**src/rtl/imem_fetch_ctrl_pkg.sv**
```systemverilog
// Shared constants and FSM encoding for the instruction fetch sequencer.
// Holds the memory geometry defaults previously kept in constants.vh.
package imem_fetch_ctrl_pkg;

    localparam int MEM_ADDR_WIDTH = 5;
    localparam int IMEM_DEPTH     = 16;
    localparam int WORD_WIDTH     = 32;

    typedef enum logic [1:0] {
        FETCH_IDLE = 2'd0,
        FETCH_RUN  = 2'd1,
        FETCH_HALT = 2'd2
    } fetch_state_e;

endpackage

```
**src/rtl/imem_fetch_ctrl_if.sv**
```systemverilog
// Bus bundle between the fetch sequencer, instruction memory, branch unit and decode.
// master = fetch sequencer, slave = memory/decode/branch side.
interface imem_fetch_ctrl_if
    import imem_fetch_ctrl_pkg::*;
#(
    parameter int ADDR_W = MEM_ADDR_WIDTH,
    parameter int WORD_W = WORD_WIDTH
);

    logic [ADDR_W-1:0] imem_addr;
    logic [WORD_W-1:0] imem_inst;
    logic              redirect_valid;
    logic [ADDR_W-1:0] redirect_pc;
    logic              out_valid;
    logic              out_ready;
    logic [WORD_W-1:0] out_inst;
    logic [ADDR_W-1:0] out_pc;

    modport master (
        output imem_addr,
        input  imem_inst,
        input  redirect_valid,
        input  redirect_pc,
        output out_valid,
        input  out_ready,
        output out_inst,
        output out_pc
    );

    modport slave (
        input  imem_addr,
        output imem_inst,
        output redirect_valid,
        output redirect_pc,
        input  out_valid,
        output out_ready,
        input  out_inst,
        input  out_pc
    );

endinterface

```
**src/rtl/imem_fetch_ctrl_fetch_buf2.sv**
```systemverilog
// Two-entry synchronous FIFO; entry 0 is the head and drives dout straight from a register.
// Flush takes precedence over push and pop.
module fetch_buf2
    import imem_fetch_ctrl_pkg::*;
#(
    parameter int DATA_W = MEM_ADDR_WIDTH + WORD_WIDTH
) (
    input  logic              clk,
    input  logic              reset_n,
    input  logic              push,
    input  logic              pop,
    input  logic              flush,
    input  logic [DATA_W-1:0] din,
    output logic [DATA_W-1:0] dout,
    output logic [1:0]        count
);

    logic [DATA_W-1:0] ent0_q, ent0_d;
    logic [DATA_W-1:0] ent1_q, ent1_d;
    logic [1:0]        count_q, count_d;
    logic              pop_ok;
    logic              push_ok;

    always_comb begin
        ent0_d  = ent0_q;
        ent1_d  = ent1_q;
        count_d = count_q;
        pop_ok  = pop && (count_q != 2'd0);
        push_ok = push && ((count_q != 2'd2) || pop_ok);

        if (flush) begin
            count_d = 2'd0;
        end else begin
            case ({push_ok, pop_ok})
                2'b10: begin
                    if (count_q == 2'd0) ent0_d = din;
                    else                 ent1_d = din;
                    count_d = count_q + 2'd1;
                end
                2'b01: begin
                    // Only shift when a second entry exists so an emptied head keeps its last word
                    if (count_q == 2'd2) ent0_d = ent1_q;
                    count_d = count_q - 2'd1;
                end
                2'b11: begin
                    if (count_q == 2'd1) begin
                        ent0_d = din;
                    end else begin
                        ent0_d = ent1_q;
                        ent1_d = din;
                    end
                end
                default: ;
            endcase
        end
    end

    always_ff @(posedge clk or negedge reset_n) begin
        if (!reset_n) begin
            ent0_q  <= '0;
            ent1_q  <= '0;
            count_q <= 2'd0;
        end else begin
            ent0_q  <= ent0_d;
            ent1_q  <= ent1_d;
            count_q <= count_d;
        end
    end

    assign dout  = ent0_q;
    assign count = count_q;

endmodule

```
**src/rtl/imem_fetch_ctrl.sv**
```systemverilog
// Fetch sequencer: owns the PC, reads the combinational instruction memory and
// feeds decode through a 2-entry buffer, with redirect flush and start/halt control.
module imem_fetch_ctrl
    import imem_fetch_ctrl_pkg::*;
#(
    parameter int ADDR_W  = MEM_ADDR_WIDTH,
    parameter int DEPTH   = IMEM_DEPTH,
    parameter int WORD_W  = WORD_WIDTH,
    parameter int BOOT_PC = 0
) (
    input  logic                clk,
    input  logic                reset_n,
    input  logic                start,
    input  logic                halt_req,
    output logic                busy,
    imem_fetch_ctrl_if.master   bus
);

    localparam int                DATA_W  = ADDR_W + WORD_W;
    localparam logic [ADDR_W-1:0] BOOT    = ADDR_W'(BOOT_PC);
    localparam logic [ADDR_W-1:0] LAST_PC = ADDR_W'(DEPTH - 1);
    localparam logic [ADDR_W:0]   DEPTH_X = (ADDR_W + 1)'(DEPTH);

    fetch_state_e       state_q, state_d;
    logic [ADDR_W-1:0]  pc_q, pc_d;
    logic               run;
    logic               pop;
    logic               fire;
    logic [1:0]         count;
    logic [DATA_W-1:0]  buf_din;
    logic [DATA_W-1:0]  buf_dout;

    // Wrap by explicit compare so DEPTH need not be a power of two
    function automatic logic [ADDR_W-1:0] pc_inc(input logic [ADDR_W-1:0] pc);
        return (pc == LAST_PC) ? '0 : pc + 1'b1;
    endfunction

    function automatic logic [ADDR_W-1:0] pc_clamp(input logic [ADDR_W-1:0] pc);
        return ({1'b0, pc} >= DEPTH_X) ? '0 : pc;
    endfunction

    always_ff @(posedge clk or negedge reset_n) begin
        if (!reset_n) begin
            state_q <= FETCH_IDLE;
            pc_q    <= BOOT;
        end else begin
            state_q <= state_d;
            pc_q    <= pc_d;
        end
    end

    // halt_req beats a simultaneous start when leaving IDLE
    always_comb begin
        state_d = state_q;
        case (state_q)
            FETCH_IDLE: if (start && !halt_req) state_d = FETCH_RUN;
            FETCH_RUN:  if (halt_req)           state_d = FETCH_HALT;
            FETCH_HALT: if (start)              state_d = FETCH_RUN;
            default:                            state_d = FETCH_IDLE;
        endcase
    end

    always_comb begin
        run  = (state_q == FETCH_RUN);
        busy = run;
    end

    always_comb begin
        pop  = bus.out_valid && bus.out_ready;
        fire = run && !bus.redirect_valid && ((count != 2'd2) || pop);
        pc_d = pc_q;
        if (bus.redirect_valid) pc_d = pc_clamp(bus.redirect_pc);
        else if (fire)          pc_d = pc_inc(pc_q);
    end

    assign buf_din = {pc_q, bus.imem_inst};

    fetch_buf2 #(
        .DATA_W (DATA_W)
    ) u_buf (
        .clk     (clk),
        .reset_n (reset_n),
        .push    (fire),
        .pop     (pop),
        .flush   (bus.redirect_valid),
        .din     (buf_din),
        .dout    (buf_dout),
        .count   (count)
    );

    assign bus.imem_addr = pc_q;
    assign bus.out_valid = (count != 2'd0);
    assign bus.out_inst  = buf_dout[WORD_W-1:0];
    assign bus.out_pc    = buf_dout[DATA_W-1:WORD_W];

endmodule

```
**src/flat_wrapper.sv**
```systemverilog
// flat-port wrapper written by rule: the top's interface ports become plain ports
module imem_fetch_ctrl_flat import imem_fetch_ctrl_pkg::*;
#(
    parameter int ADDR_W  = MEM_ADDR_WIDTH,
    parameter int DEPTH   = IMEM_DEPTH,
    parameter int WORD_W  = WORD_WIDTH,
    parameter int BOOT_PC = 0
)
  (clk, reset_n, start, halt_req, busy, bus_imem_addr, bus_imem_inst, bus_redirect_valid, bus_redirect_pc, bus_out_valid, bus_out_ready, bus_out_inst, bus_out_pc);
  imem_fetch_ctrl_if #(.ADDR_W(ADDR_W), .WORD_W(WORD_W)) bus_i ();
  input  logic clk;
  input  logic reset_n;
  input  logic start;
  input  logic halt_req;
  output logic busy;
  output wire logic [$bits(bus_i.imem_addr)-1:0] bus_imem_addr;
  input wire logic [$bits(bus_i.imem_inst)-1:0] bus_imem_inst;
  input wire logic [$bits(bus_i.redirect_valid)-1:0] bus_redirect_valid;
  input wire logic [$bits(bus_i.redirect_pc)-1:0] bus_redirect_pc;
  output wire logic [$bits(bus_i.out_valid)-1:0] bus_out_valid;
  input wire logic [$bits(bus_i.out_ready)-1:0] bus_out_ready;
  output wire logic [$bits(bus_i.out_inst)-1:0] bus_out_inst;
  output wire logic [$bits(bus_i.out_pc)-1:0] bus_out_pc;
  assign bus_imem_addr = bus_i.imem_addr;
  assign bus_i.imem_inst = bus_imem_inst;
  assign bus_i.redirect_valid = bus_redirect_valid;
  assign bus_i.redirect_pc = bus_redirect_pc;
  assign bus_out_valid = bus_i.out_valid;
  assign bus_i.out_ready = bus_out_ready;
  assign bus_out_inst = bus_i.out_inst;
  assign bus_out_pc = bus_i.out_pc;
  imem_fetch_ctrl #(.ADDR_W(ADDR_W), .DEPTH(DEPTH), .WORD_W(WORD_W), .BOOT_PC(BOOT_PC)) u_core (.clk(clk), .reset_n(reset_n), .start(start), .halt_req(halt_req), .busy(busy), .bus(bus_i));
endmodule
```
**config.mk**
```make
export PLATFORM = ihp-sg13g2
export DESIGN_NAME = imem_fetch_ctrl_flat
export DESIGN_NICKNAME = d
export VERILOG_FILES = /design/src/rtl/imem_fetch_ctrl_pkg.sv /design/src/rtl/imem_fetch_ctrl_if.sv /design/src/rtl/imem_fetch_ctrl_fetch_buf2.sv /design/src/rtl/imem_fetch_ctrl.sv /design/src/flat_wrapper.sv
export SDC_FILE = /design/constraint.sdc
export NUM_CORES = 1
export LEC_CHECK = 0
export ABC_AREA = 1
export BUFFER_PORTS_ARGS = -buffer_cell sg13g2_buf_4
export CAP_MARGIN = 10
export CORE_UTILIZATION = 30
export CTS_BUF_LIST = sg13g2_buf_4 sg13g2_buf_8
export CTS_CLUSTER_SIZE = 4
export DETAILED_ROUTE_END_ITERATION = 12
export GPL_ROUTABILITY_DRIVEN = 0
export MAX_ROUTING_LAYER = Metal4
export SETUP_SLACK_MARGIN = 0.02
export SLEW_MARGIN = 15
export SYNTH_ARGS = -nofsm -noshare
export SYNTH_HDL_FRONTEND = slang
export SYNTH_HIERARCHICAL = 1
export SYNTH_SLANG_ARGS = --single-unit
```
**constraint.sdc**
```tcl
create_clock -name clk -period 1.3 [get_ports clk]
set_clock_uncertainty 0.15 [all_clocks]
set_input_delay 0.065 -clock clk [delete_from_list [all_inputs] [get_ports clk]]
set_output_delay 0.065 -clock clk [all_outputs]
set_load 0.1 [all_outputs]
```
-- Word-level counts from Yosys, hierarchy flattened
Index checks and enable logic that the tools add are counted.
- flip-flop bits (word level): 83
- bits in latches: 0
- bits in writable memories: 0
- memory bits (read-only): 0
- bits of input ports: 43
- output and inout bits: 44
- logic and storage cells: 63
- memories: 0
- $add $sub $neg: 3
- multiply operators: 0
- divide/modulo/power cells: 0
- magnitude comparators: 1
- eq/ne operators: 16
- shift-type cells: 0
- multiplexer cells: 17
- bitwise logic cells: 1
- reduce and logical (&&, ||, !) cells: 20
- operators with widths (operator ; count):
    37-bit two-way mux ; 5
    37-bit case mux with 3 select lines ; 1
    37-bit case mux with 2 select lines ; 1
    5-bit two-way mux ; 4
    2-bit inequality test, second input constant ; 7
    2-bit == test, second input constant ; 4
    2-bit two-way mux ; 4
    4-bit AND reduction ; 2
    2-bit by 1-bit == test with 1-bit output, second input constant ; 3
    1-bit logical AND ; 6
    2-bit case mux with 3 select lines ; 1
    2-bit nonzero test ; 3
    3-bit nonzero test ; 2
    5-bit by 1-bit adder with 5-bit output, second input constant ; 1
    5-bit by 4-bit == test with 1-bit output, second input constant ; 1
    5-bit >= comparator, second input constant ; 1
    2-bit zero test ; 2
    2-bit case mux with 2 select lines ; 1
    3-bit AND reduction ; 1
    2-bit by 1-bit adder with 2-bit output, second input constant ; 1
    1-bit zero test ; 2
    1-bit logical OR ; 2
    2-bit by 1-bit inequality test with 1-bit output, second input constant ; 1
    2-bit by 1-bit subtractor with 2-bit output, second input constant ; 1
    1-bit inverter ; 1

-- Depth between registers and ports, before layout
Gate-level depths: netlist of run 1.
- depth in word-level cells: 8
- depth in mapped cells: 12
- mapped depth without buffers: 10

-- By module
Netlist of run 1, hierarchy kept.
- modules (own cells, without submodules) (module ; instances ; cells an instance ; area an instance (um2) ; sequential area each (um2)):
    fetch_buf2 ; 1 ; 429 ; 6464.7 ; 3723.1
    imem_fetch_ctrl ; 1 ; 58 ; 754.7 ; 342.9

-- Worst setup path before layout of run 1
Ideal clock, no wire load.
- kind: register to register
- from: register u_core.u_buf.count_q[1] (netlist: u_core/u_buf/count[1])
- to: register u_core.u_buf.ent0_q[36] (netlist: u_core/u_buf/dout[36])
- setup time: 0.123 ns
- arrival: 1.477 ns
- required time: 1.027 ns
- slack: -0.450 ns
- cell stages (with the launch flop): 11
- buffers on the path: 2
- period minus slack after synthesis: 1.750 ns
- cell sequence: dfrbpq_1 > inv_1 > nand2_1 > and2_1 > nor2b_2 > nand2_1 > buf_2 > buf_2 > nand2_1 > nand3_1 > nor2b_1
- longest elaborated chain between the ends: 8
- elaborated cells between the ends (all ways): 20
- classes of those cells: 8 x eq/ne; 2 x mux; 10 x reduce/logical
- RTL lines (what ; line ; source):
    start, declared ; imem_fetch_ctrl_fetch_buf2.sv:20 ; logic [1:0] count_q, count_d;
    start signal, assigned ; imem_fetch_ctrl_fetch_buf2.sv:66 ; count_q <= count_d;
    2-bit nonzero test * ; imem_fetch_ctrl.sv:92 ; assign bus.out_valid = (count != 2'd0);
    named net bus_out_valid ; flat_wrapper.sv:20 ; output wire logic [$bits(bus_i.out_valid)-1:0] bus_out_valid;
    1-bit logical AND * ; imem_fetch_ctrl.sv:69 ; pop = bus.out_valid && bus.out_ready;
    named net u_core.pop ; imem_fetch_ctrl.sv:27 ; logic pop;
    1-bit logical OR / 1-bit logical AND (equally long branches) ; imem_fetch_ctrl.sv:70, imem_fetch_ctrl_fetch_buf2.sv:28 ;
    1-bit logical AND / 1-bit logical OR (equally long branches) ; imem_fetch_ctrl.sv:70, imem_fetch_ctrl_fetch_buf2.sv:29 ;
    1-bit logical AND ; imem_fetch_ctrl_fetch_buf2.sv:29 ; push_ok = push && ((count_q != 2'd2) || pop_ok);
    2-bit by 1-bit == test with 1-bit output / 2-bit == test (equally long branches) ; imem_fetch_ctrl_fetch_buf2.sv:34 ; case ({push_ok, pop_ok})
    2-bit inequality test (no source line) / 3-bit nonzero test (equally long branches) ; -- ;
    4-bit AND reduction (no source line) ; -- ;
    end signal, assigned ; imem_fetch_ctrl_fetch_buf2.sv:64 ; ent0_q <= ent0_d;
    end, declared ; imem_fetch_ctrl_fetch_buf2.sv:18 ; logic [DATA_W-1:0] ent0_q, ent0_d;
Mark *: on every way through the listed nets, which the timed path passes. The rest lies on a longest branch.
A chain may end at the register's enable or synchronous reset.

-- Worst setup path after layout of run 1
- from: register u_core.state_q[0]
- to: register u_core.u_buf.ent1_q[3]
- longest elaborated chain between the ends: 7
- elaborated cells between the ends (all ways): 11
- classes of those cells: 5 x eq/ne; 1 x mux; 5 x reduce/logical
- RTL lines (what ; line ; source):
    start, declared ; imem_fetch_ctrl.sv:24 ; fetch_state_e state_q, state_d;
    start signal, assigned ; imem_fetch_ctrl.sv:47 ; state_q <= state_d;
    2-bit by 1-bit == test with 1-bit output * ; imem_fetch_ctrl.sv:64 ; run = (state_q == FETCH_RUN);
    1-bit logical AND * (2 in series) ; imem_fetch_ctrl.sv:70 ; fire = run && !bus.redirect_valid && ((count != 2'd2) || pop);
    named net u_core.fire ; imem_fetch_ctrl.sv:28 ; logic fire;
    1-bit logical AND * ; imem_fetch_ctrl_fetch_buf2.sv:29 ;
    2-bit == test ; imem_fetch_ctrl_fetch_buf2.sv:34 ;
    2-bit inequality test (no source line) / 2-bit nonzero test (equally long branches) ; -- ;
    4-bit AND reduction (no source line) ; -- ;
    end signal, assigned ; imem_fetch_ctrl_fetch_buf2.sv:65 ; ent1_q <= ent1_d;
    end, declared ; imem_fetch_ctrl_fetch_buf2.sv:19 ; logic [DATA_W-1:0] ent1_q, ent1_d;
Marked as above.

==> flow_results.org, run 1 <==
** Run status
- Outcome :: complete, but fails checks
- The checks that failed: fanout limit, setup timing.

** Drt
- DRC marker count from the first detailed-route iteration :: 163
- Wire length per cell :: 22.1 µm
- Antenna violation net count after detailed routing :: 0
- Overall via count from detail_route :: 3,787
- The pre-antenna-repair detailed-routing pass consisted of 4 iterations.
- For this block, the routed nets add up to 16,000 µm of wire.
- Final routed DRC violation total :: 0
- After detailed routing, the number of vias per cell comes to 5.22.

** Finish
- Most common cell after layout, fill and taps aside :: buf_4
- The filler cells instantiated in the layout total 1,290.
- The repair_antennas step left the layout with diodes totalling 0.
- Final Net Count :: 757
- Share of layout cells above drive strength 1 :: 38.6%
- Area of the multi-input gates :: 3030 µm²
- Signed area change from the synthesized netlist to the final layout :: 64.5%
- Most frequent cells in the layout :: 87 x buf_4, 86 x nand2_1, 78 x dfrbpq_1
- Registers take 4080 µm².

** STA
- Worst rel slew slack :: 90.9%
- The max-fanout violation count is 1.
- Final worst-path setup slack :: -0.153 ns
- Setup TNS after final layout :: -8.41 ns
- Setup repair after global routing missed its margin :: true
- Final max-slew violation count :: 0
- The final critical path takes up 112% of the cycle.
- Transition time of the tightest slew-check pin :: 0.228 ns
- WHS :: 0.0716 ns
- Timing would allow up to 688 MHz.
- Setup violations remaining at the end of the flow were counted as 76.
- The count of endpoints failing hold in the final timing report came to 0.
- Minimum clock period :: 1.45 ns

** Floorplan
- Starting utilization of the core area :: 30.9%
- After floorplanning, the core was divided into 40 placement rows.
- The die covers 36,100 µm².
- The die is 190 µm wide.
- During tapcell insertion the tool placed 0 well taps.
- The core region is 23,400 µm².
- The die is 190 µm tall.
- Number of placed I/O pins :: 87

** Clocking
- Number of H-tree levels :: 4
- Clock tree synthesis found a total of 83 sinks.
- No sink is reached through more buffers than the 2 on the longest clock path.
- TritonCTS Buffers :: 17
- In this run the clock root is driven by a buf_8.
- The later pin in the worst-skew pair is clocked with a latency of 0.23 ns.
- CTS tree :: done
- Clock-pin slew reported for the worst setup and hold paths after clock tree synthesis :: 0.03 ns

** Global route
- Wire length of the first global-routing pass :: 25,600 µm
- Global routing usage summed across all routing layers :: 8.42%
- The number of global-route vias before repair is 3,979.
- Pin count of the biggest net entering global routing :: 17
- Antenna violations before repair :: 0
- After global routing the overflow that remains totals 0.

** Run
- Number of max-cap violations :: 0

** Placed design
- Input and output buffers added on the ports amount to 86.
- HPWL after detailed placement :: 11,600 µm

** Yosys
- #FFs+latches synth :: 83
- Summing every instance area after synthesis gives 7220 µm².
- The cell count after synthesis came out at 487.
- After synthesis, the netlist uses 22 different library cells.
- The share of the Yosys chip area taken by registers is 56.3%.
- Count of synthesis-stage warnings from yosys :: 5
- A synthesized cell averages 14.8 µm².
- Synthesis produced a netlist with a net count of 530.

** Critical path
- Slowest cell on the critical path :: dfrbpq_2
- Arrival time at the worst endpoint :: 1.41 ns
- The worst register-to-register path begins at u_core/state_q[0]$_DFFE_PN0P_.
- Critical Path Sink Type :: flop
- The most critical setup path has its startpoint at u_core/state_q[0]$_DFFE_PN0P_.
- At the worst endpoint, the required time is 1.26 ns.
- WP buf/inv :: 6
- The cell family contributing the most delay on the critical path is simple AND/OR/NAND/NOR gates.
- CP Max Fanout :: 7
- The largest single stage delay on the critical path is 0.20 ns.
- Type of origin of the critical path :: flop
- The critical path is of the flop to flop type.
- Crit path cell chain :: inv_4, nor2_2, inv_2, nor3_2, inv_2, nor2_2, nand3_1, buf_1, buf_8, buf_8, nor2_1, a21oi_1

** Power
- The share of total power dissipated in combinational logic is 45.5%.
- Fraction of power consumed by the clock network :: 13.1%
- Summed over all cells, the static leakage comes to 841 nW.
- The analysis attributes to net switching a power of 4.57 mW.
- Sequential cells burn 41.4% of the power.
- Overall power :: 12.7 mW
- Peak VDD IR :: 8.95 mV
- In this run switching power makes up 35.9% of total power.
- Power spread over the standard cell area amounts to 1070 nW/µm².
- The internal portion of the total power is 8.14 mW.

** Hold path
- The worst hold path belongs to the class input port to flop.
- The startpoint identified for the worst hold timing path is bus_redirect_pc[4].
==> logic make-up (layout without fill, tap and decap cells) <==
group	after synthesis	count (layout)	share of synthesized area, %
and+or+nand+nor	249	249	26.7
DFF	83	83	56.3
buffers and inverters	80	318	7.46
AOI/OAI and AO/OA	75	75	9.52
==> flip-flops by register name, summed over array words and instances, names as in the netlist <==
| signal | count |
|---|---|
| u_core/u_buf/count | 2 |
| u_core/u_buf/dout | 37 |
| u_core/state_q | 2 |
| u_core/bus.imem_addr | 5 |
| u_core/u_buf/ent1_q | 37 |
==> cell usage after synthesis, drive strengths merged <==
master / instances / area share, %
a21oi: 31 / 3.9
nor3: 5 / 0.73
a21o: 1 / 0.18
nand3: 30 / 3.8
nand2: 149 / 15
buf: 25 / 3.2
a22oi: 2 / 0.30
nand4: 1 / 0.15
dfrbpq: 83 / 56
nand2b: 4 / 0.50
and2: 2 / 0.25
inv: 55 / 4.3
o21ai: 41 / 5.2
nor2b: 13 / 1.7
nor2: 45 / 4.6
==> power groups by stage <==
stage / combinational, mW / clock [mW] / sequential [mW]
after floorplan: 1.47 / 0 / 7.10
after global placement: 4.74 / 0 / 5.26
after detailed placement: 4.81 / 0 / 5.29
after CTS: 5.47 / 1.71 / 5.27
after global routing: 6.11 / 1.80 / 5.34
final: 5.78 / 1.67 / 5.26
==> worst min-delay path: cells and delay by family <==
family | cells | cell delay [ns]
buffers and inverters | 3 | 0.16
and+or+nand+nor | 1 | 0.04
AOI/OAI and AO/OA | 2 | 0.15
==> through the flow <==
stage               setup slack (ns)  std cells  instance area [µm²]  utilization [%]
floorplan                     -0.333        487                 7500                -
global placement             -0.0869        629                 9330             39.9
detailed placement            -0.129        629                 9330             39.9
CTS                          -0.0998        717                11400             48.6
global route                  -0.265        725                11900             50.8
finish                        -0.153        725                11900             50.8
==> what timing repair did <==
action | in CTS | in global routing
setup endpoints to repair | 76 | 78
gates cloned | 0 | 0
endpoints found under the hold margin | 76 | 2
pin swaps | 19 | 16
gates resized for setup | 101 | 64
hold buffers | 40 | 1
setup buffers | 19 | 12
==> layout make-up <==
class / count / area share (%)
repair buffers: 233 / 33.3
clock inverters: 13 / 0.596
clock buffers: 17 / 3.38
multi-input cells: 324 / 25.5
inverters: 55 / 2.86
flip-flops and latches: 83 / 34.3
==> per-layer routing <==
layer   track usage, %  wire length [µm]
Metal5               -                 0
Metal4          0.0494               312
Metal3            9.16              6470
Metal2            15.8              9230
==> path summary, 6_finish.rpt <==
check,endpoint,slack [ns],cells past startpoint
hold reg to reg,u_core/u_buf/ent1_q[32]$_DFFE_PN0P_,0.14,2
setup reg to reg,u_core/u_buf/ent1_q[3]$_DFFE_PN0P_,-0.15,12
hold / removal,u_core/bus.imem_addr[0]$_DFFE_PN0P_,0.07,6
setup / recovery,u_core/u_buf/ent1_q[3]$_DFFE_PN0P_,-0.15,12
max in group asynchronous,u_core/u_buf/ent1_q[30]$_DFFE_PN0P_,0.35,5
min in group asynchronous,u_core/bus.imem_addr[0]$_DFFE_PN0P_,0.26,2
Note: power is estimated with default switching activity, not from simulation.
==> run 2: changes to the inputs <==
- SYNTH_HIERARCHICAL: 1 -> default
==> flow_results.org, run 2 <==
** Drt
- The Metal2 wire length is 8950 µm (was 9230 µm).
- DRC marker count from the first detailed-route iteration :: 120 (was 163)
- Wire length on Metal4 :: 104 µm (was 312 µm)
- Wire length per cell :: 25.0 µm (was 22.1 µm)
- DRT Pass-1 Iters :: 4 (unchanged)
- Final routed DRC violation total :: 0 (unchanged)
- Metal3 wire length :: 7390 µm (was 6470 µm)
- The mean number of vias per cell was 5.31 (was 5.22).
- The number of vias after detailed routing came to 3,490 (was 3,787).
- The total wire length after detailed routing was 16,400 µm (was 16,000 µm).
- Antenna violation net count after detailed routing :: 0 (unchanged)

** Clocking
- Number of sinks on the clock net :: 83 (unchanged)
- The clock-pin slew on the worst setup and hold paths came to 0.03 ns (about the same).
- Clk Latency, worst-skew pair :: 0.23 ns (about the same)
- The total CTS buffers came to 17 (unchanged).
- The number of H-tree branching levels came to 4 (unchanged).
- The clock tree root driver cell is buf_8 (unchanged).
- Longest Clk Path Bufs :: 2 (unchanged)
- The CTS tree is done (unchanged).

** Global route
- The Metal2 track demand over resource was 14.0% (was 15.8%).
- The pin count of the biggest net entering global routing was 17 (unchanged).
- The most crowded layer after global routing was Metal2 (unchanged).
- The wire length of the first global-routing pass came to 26,100 µm (was 25,600 µm).
- Antenna violations before repair :: 0 (unchanged)
- Global-route track usage on Metal3 :: 9.59% (was 9.16%)
- Metal4 usage :: 0% (was 0.0494%)
- Number of global-route vias before repair :: 4,016 (was 3,979)
- Remaining global-route overflow :: 0 (unchanged)
- The overall fraction of global-route tracks in use came to 8.01% (was 8.42%).

** Finish
- Signed area change from the synthesized netlist to the final layout :: 38.6% (was 64.5%)
- Util after Layout :: 43.0% (was 50.8%)
- The commonest non-fill, non-tap cell in the layout is nand2_2 (was buf_4).
- The number of diodes came to 0 (unchanged).
- Share of layout cells above drive strength 1 :: 47.5% (was 38.6%)
- Most frequent cells in the layout: 150 x nand2_2, 97 x buf_4, 82 x dfrbpq_1 (was 87 x buf_4, 86 x nand2_1, 78 x dfrbpq_1).
- Final Net Count :: 689 (was 757)

** Floorplan
- Floorplan row count :: 42 (was 40)
- Height of the die :: 198 µm (was 190 µm)
- The total die area came to 39,400 µm² (was 36,100 µm²).
- The area of the placeable core was 25,800 µm² (was 23,400 µm²).
- The count of inserted tapcells was 0 (unchanged).
- The effective utilization at floorplan was 31.0% (was 30.9%).
- Number of placed I/O pins :: 87 (unchanged)
- The die extent in x is 198 µm (was 190 µm).

** Hold path
- Class of the most critical hold timing path :: input port to flop (unchanged)
- The cell count of the worst hold path was 5 (was 6).

** Power
- Peak VDD IR :: 25.0 mV (was 8.95 mV)
- Cell leakage power :: 1020 nW (was 841 nW)
- Power Density :: 1130 nW/µm² (was 1070 nW/µm²)
- The sum of internal, switching and leakage power came to 12.6 mW (was 12.7 mW).

** STA
- Final max-slew violation count :: 0 (unchanged)
- Final hold violations :: 0 (unchanged)
- Worst rel slew slack :: 90.9% (about the same)
- Achievable clock frequency :: 774 MHz (was 688 MHz)
- Share of the cycle needed by the critical path after routing :: 99.3% (was 112%)
- The total setup violations reported at the end of the flow was 0 (was 76).
- Setup repair after global routing missed its margin: true (unchanged).
- The accumulated negative setup slack was 0 ns (was -8.41 ns).
- The max-fanout violation count is 1 (unchanged).
- The shortest period the worst path allows came to 1.29 ns (was 1.45 ns).
- Transition time of the tightest slew-check pin :: 0.228 ns (about the same)

** Yosys
- The synthesized netlist net count is 485 (was 530).
- Top post-synthesis cells by count :: 122 x nand2_2, 85 x nand2_1, 83 x dfrbpq_1, 43 x nand3_1, 32 x mux2_1 (was 149 x nand2_1, 83 x dfrbpq_1, 52 x inv_1, 43 x nor2_1, 41 x o21ai_1)
- The biggest area consumer among synthesized cells was dfrbpq_1 (unchanged).
- Average size of a mapped cell :: 18.1 µm² (was 14.8 µm²)
- Flip-flop cell with the highest count after synthesis :: dfrbpq_1 (unchanged)
- The cell count after synthesis came to 442 (was 487).
- The cell area after synthesis was 8010 µm² (was 7220 µm²).
- Proportion of netlist area held by the largest area contributor :: 50.8% (was 56.3%)
- Count of synthesis-stage warnings from yosys :: 1 (was 5)
- Top cells by area in the synthesized netlist :: dfrbpq_1 51%, nand2_2 17%, nand2_1 7.7% (was dfrbpq_1 56%, nand2_1 15%, o21ai_1 5.2%)
- The post-synthesis sequential area ratio came to 50.8% (was 56.3%).
- The number of different library cells in the post-synthesis netlist is 25 (was 22).
- Top-count cell post-synth :: nand2_2 (was nand2_1)
- #FFs+latches synth :: 83 (unchanged)

** Critical path
- Critical Path Sink Type :: flop (unchanged)
- The maximum fanout along the worst path came to 7 (unchanged).
- Data required time at the worst endpoint :: 1.26 ns (about the same)
- The data arrival time of the critical path is 1.25 ns (was 1.41 ns).
- The depth of the worst register-to-register path came to 8 (was 12).
- Type of origin of the critical path :: flop (unchanged)
- The critical path class was flop to flop (unchanged).

** Run status
- Failing checks :: fanout limit (was fanout limit, setup timing)
- Outcome :: complete, but fails checks (unchanged)

** Placed design
- I/O Buffers :: 86 (unchanged)
- The half-perimeter wire length after detailed placement is 12,600 µm (was 11,600 µm).

** Run
- Number of max-cap violations :: 0 (unchanged)
## run 2: cell types whose count changed in the layout (fill, tap and decap cells not counted), moves of 12 or more
cell,before,now
buf_1,49,31
buf_8,47,35
inv_1,63,24
a21oi_2,15,0
nand2_1,86,57
o21ai_1,41,9
nor2_1,19,3
nand2_2,63,150
mux2_1,0,32
nand3_1,30,43
nor2_2,26,4
buf_16,20,3
## run 2: cell families after synthesis
logic type / count (synthesis) / share of synthesized area, %
simple gates: 263 / 30.8
flops: 83 / 50.8
buf+inv: 41 / 8.24
mux: 32 / 7.25
compound gates: 21 / 2.63
xor+xnor: 2 / 0.362
## run 2: metal layers
metal | part of all wire, % | vias up
Metal2 | 54 | 1554
Metal1 | - | 1911
Metal3 | 45 | 25
Metal4 | 0.63 | 0
Metal5 | 0 | -
## run 2: cell type report
cell class	instances	area, µm²
Clock inverter	13	70.8
Inverter	16	96.2
Fill cell	1535	14700
Multi-Input combinational cell	318	3390
Sequential cell	83	4070
Timing Repair Buffer	210	3080
Clock buffer	17	401
## run 2: repair_timing
action / in CTS / in global routing
cloned: 0 / 0
endpoints found under the setup margin: 43 / 71
hold endpoints to repair: 75 / 0
hold buffers: 46 / 0
pin swaps: 1 / 21
setup buffers: 5 / 11
gates resized for setup: 9 / 45
## run 2: critical path, cell delays in order (launching register included)
cell	delay, ns
dfrbpq_1	0.23
inv_1	0.08
nor3_2	0.10
nor2_2	0.06
nand4_1	0.04
buf_2	0.09
buf_4	0.12
buf_4	0.13
mux2_1	0.16
## run 2: power by group
part / internal, mW / switching (mW) / total, mW
logic: 2.13 / 3.33 / 5.46
registers: 4.97 / 0.466 / 5.44
clock network: 0.982 / 0.701 / 1.68
total: 8.08 / 4.50 / 12.6
## run 2: through the flow
stage / setup WS [ns] / std cells / hold WS [ns] / cell area (µm²)
floorplan: -0.205 / 442 / -0.00197 / 8100
global placement: -0.0139 / 565 / 0.0869 / 9490
detailed placement: -0.0723 / 565 / 0.101 / 9490
CTS: 0.0112 / 646 / 0.0724 / 10800
global route: -0.0771 / 657 / 0.132 / 11100
finish: 0.00848 / 657 / 0.0922 / 11100
## run 2: worst paths after layout
path | slack (ns) | start | end
max reg2reg | 0.008 | u_core.u_buf.count[1]$_DFFE_PN0P_ | u_core.u_buf.ent1_q[6]$_DFFE_PN0P_
max in group asynchronous | 0.31 | reset_n | u_core.u_buf.dout[9]$_DFFE_PN0P_
min in group asynchronous | 0.27 | reset_n | u_core.u_buf.ent1_q[18]$_DFFE_PN0P_
min | 0.09 | bus_redirect_valid | u_core.bus.imem_addr[4]$_DFFE_PN0P_
max | 0.008 | u_core.u_buf.count[1]$_DFFE_PN0P_ | u_core.u_buf.ent1_q[6]$_DFFE_PN0P_
min reg2reg | 0.14 | u_core.u_buf.dout[20]$_DFFE_PN0P_ | u_core.u_buf.dout[20]$_DFFE_PN0P_
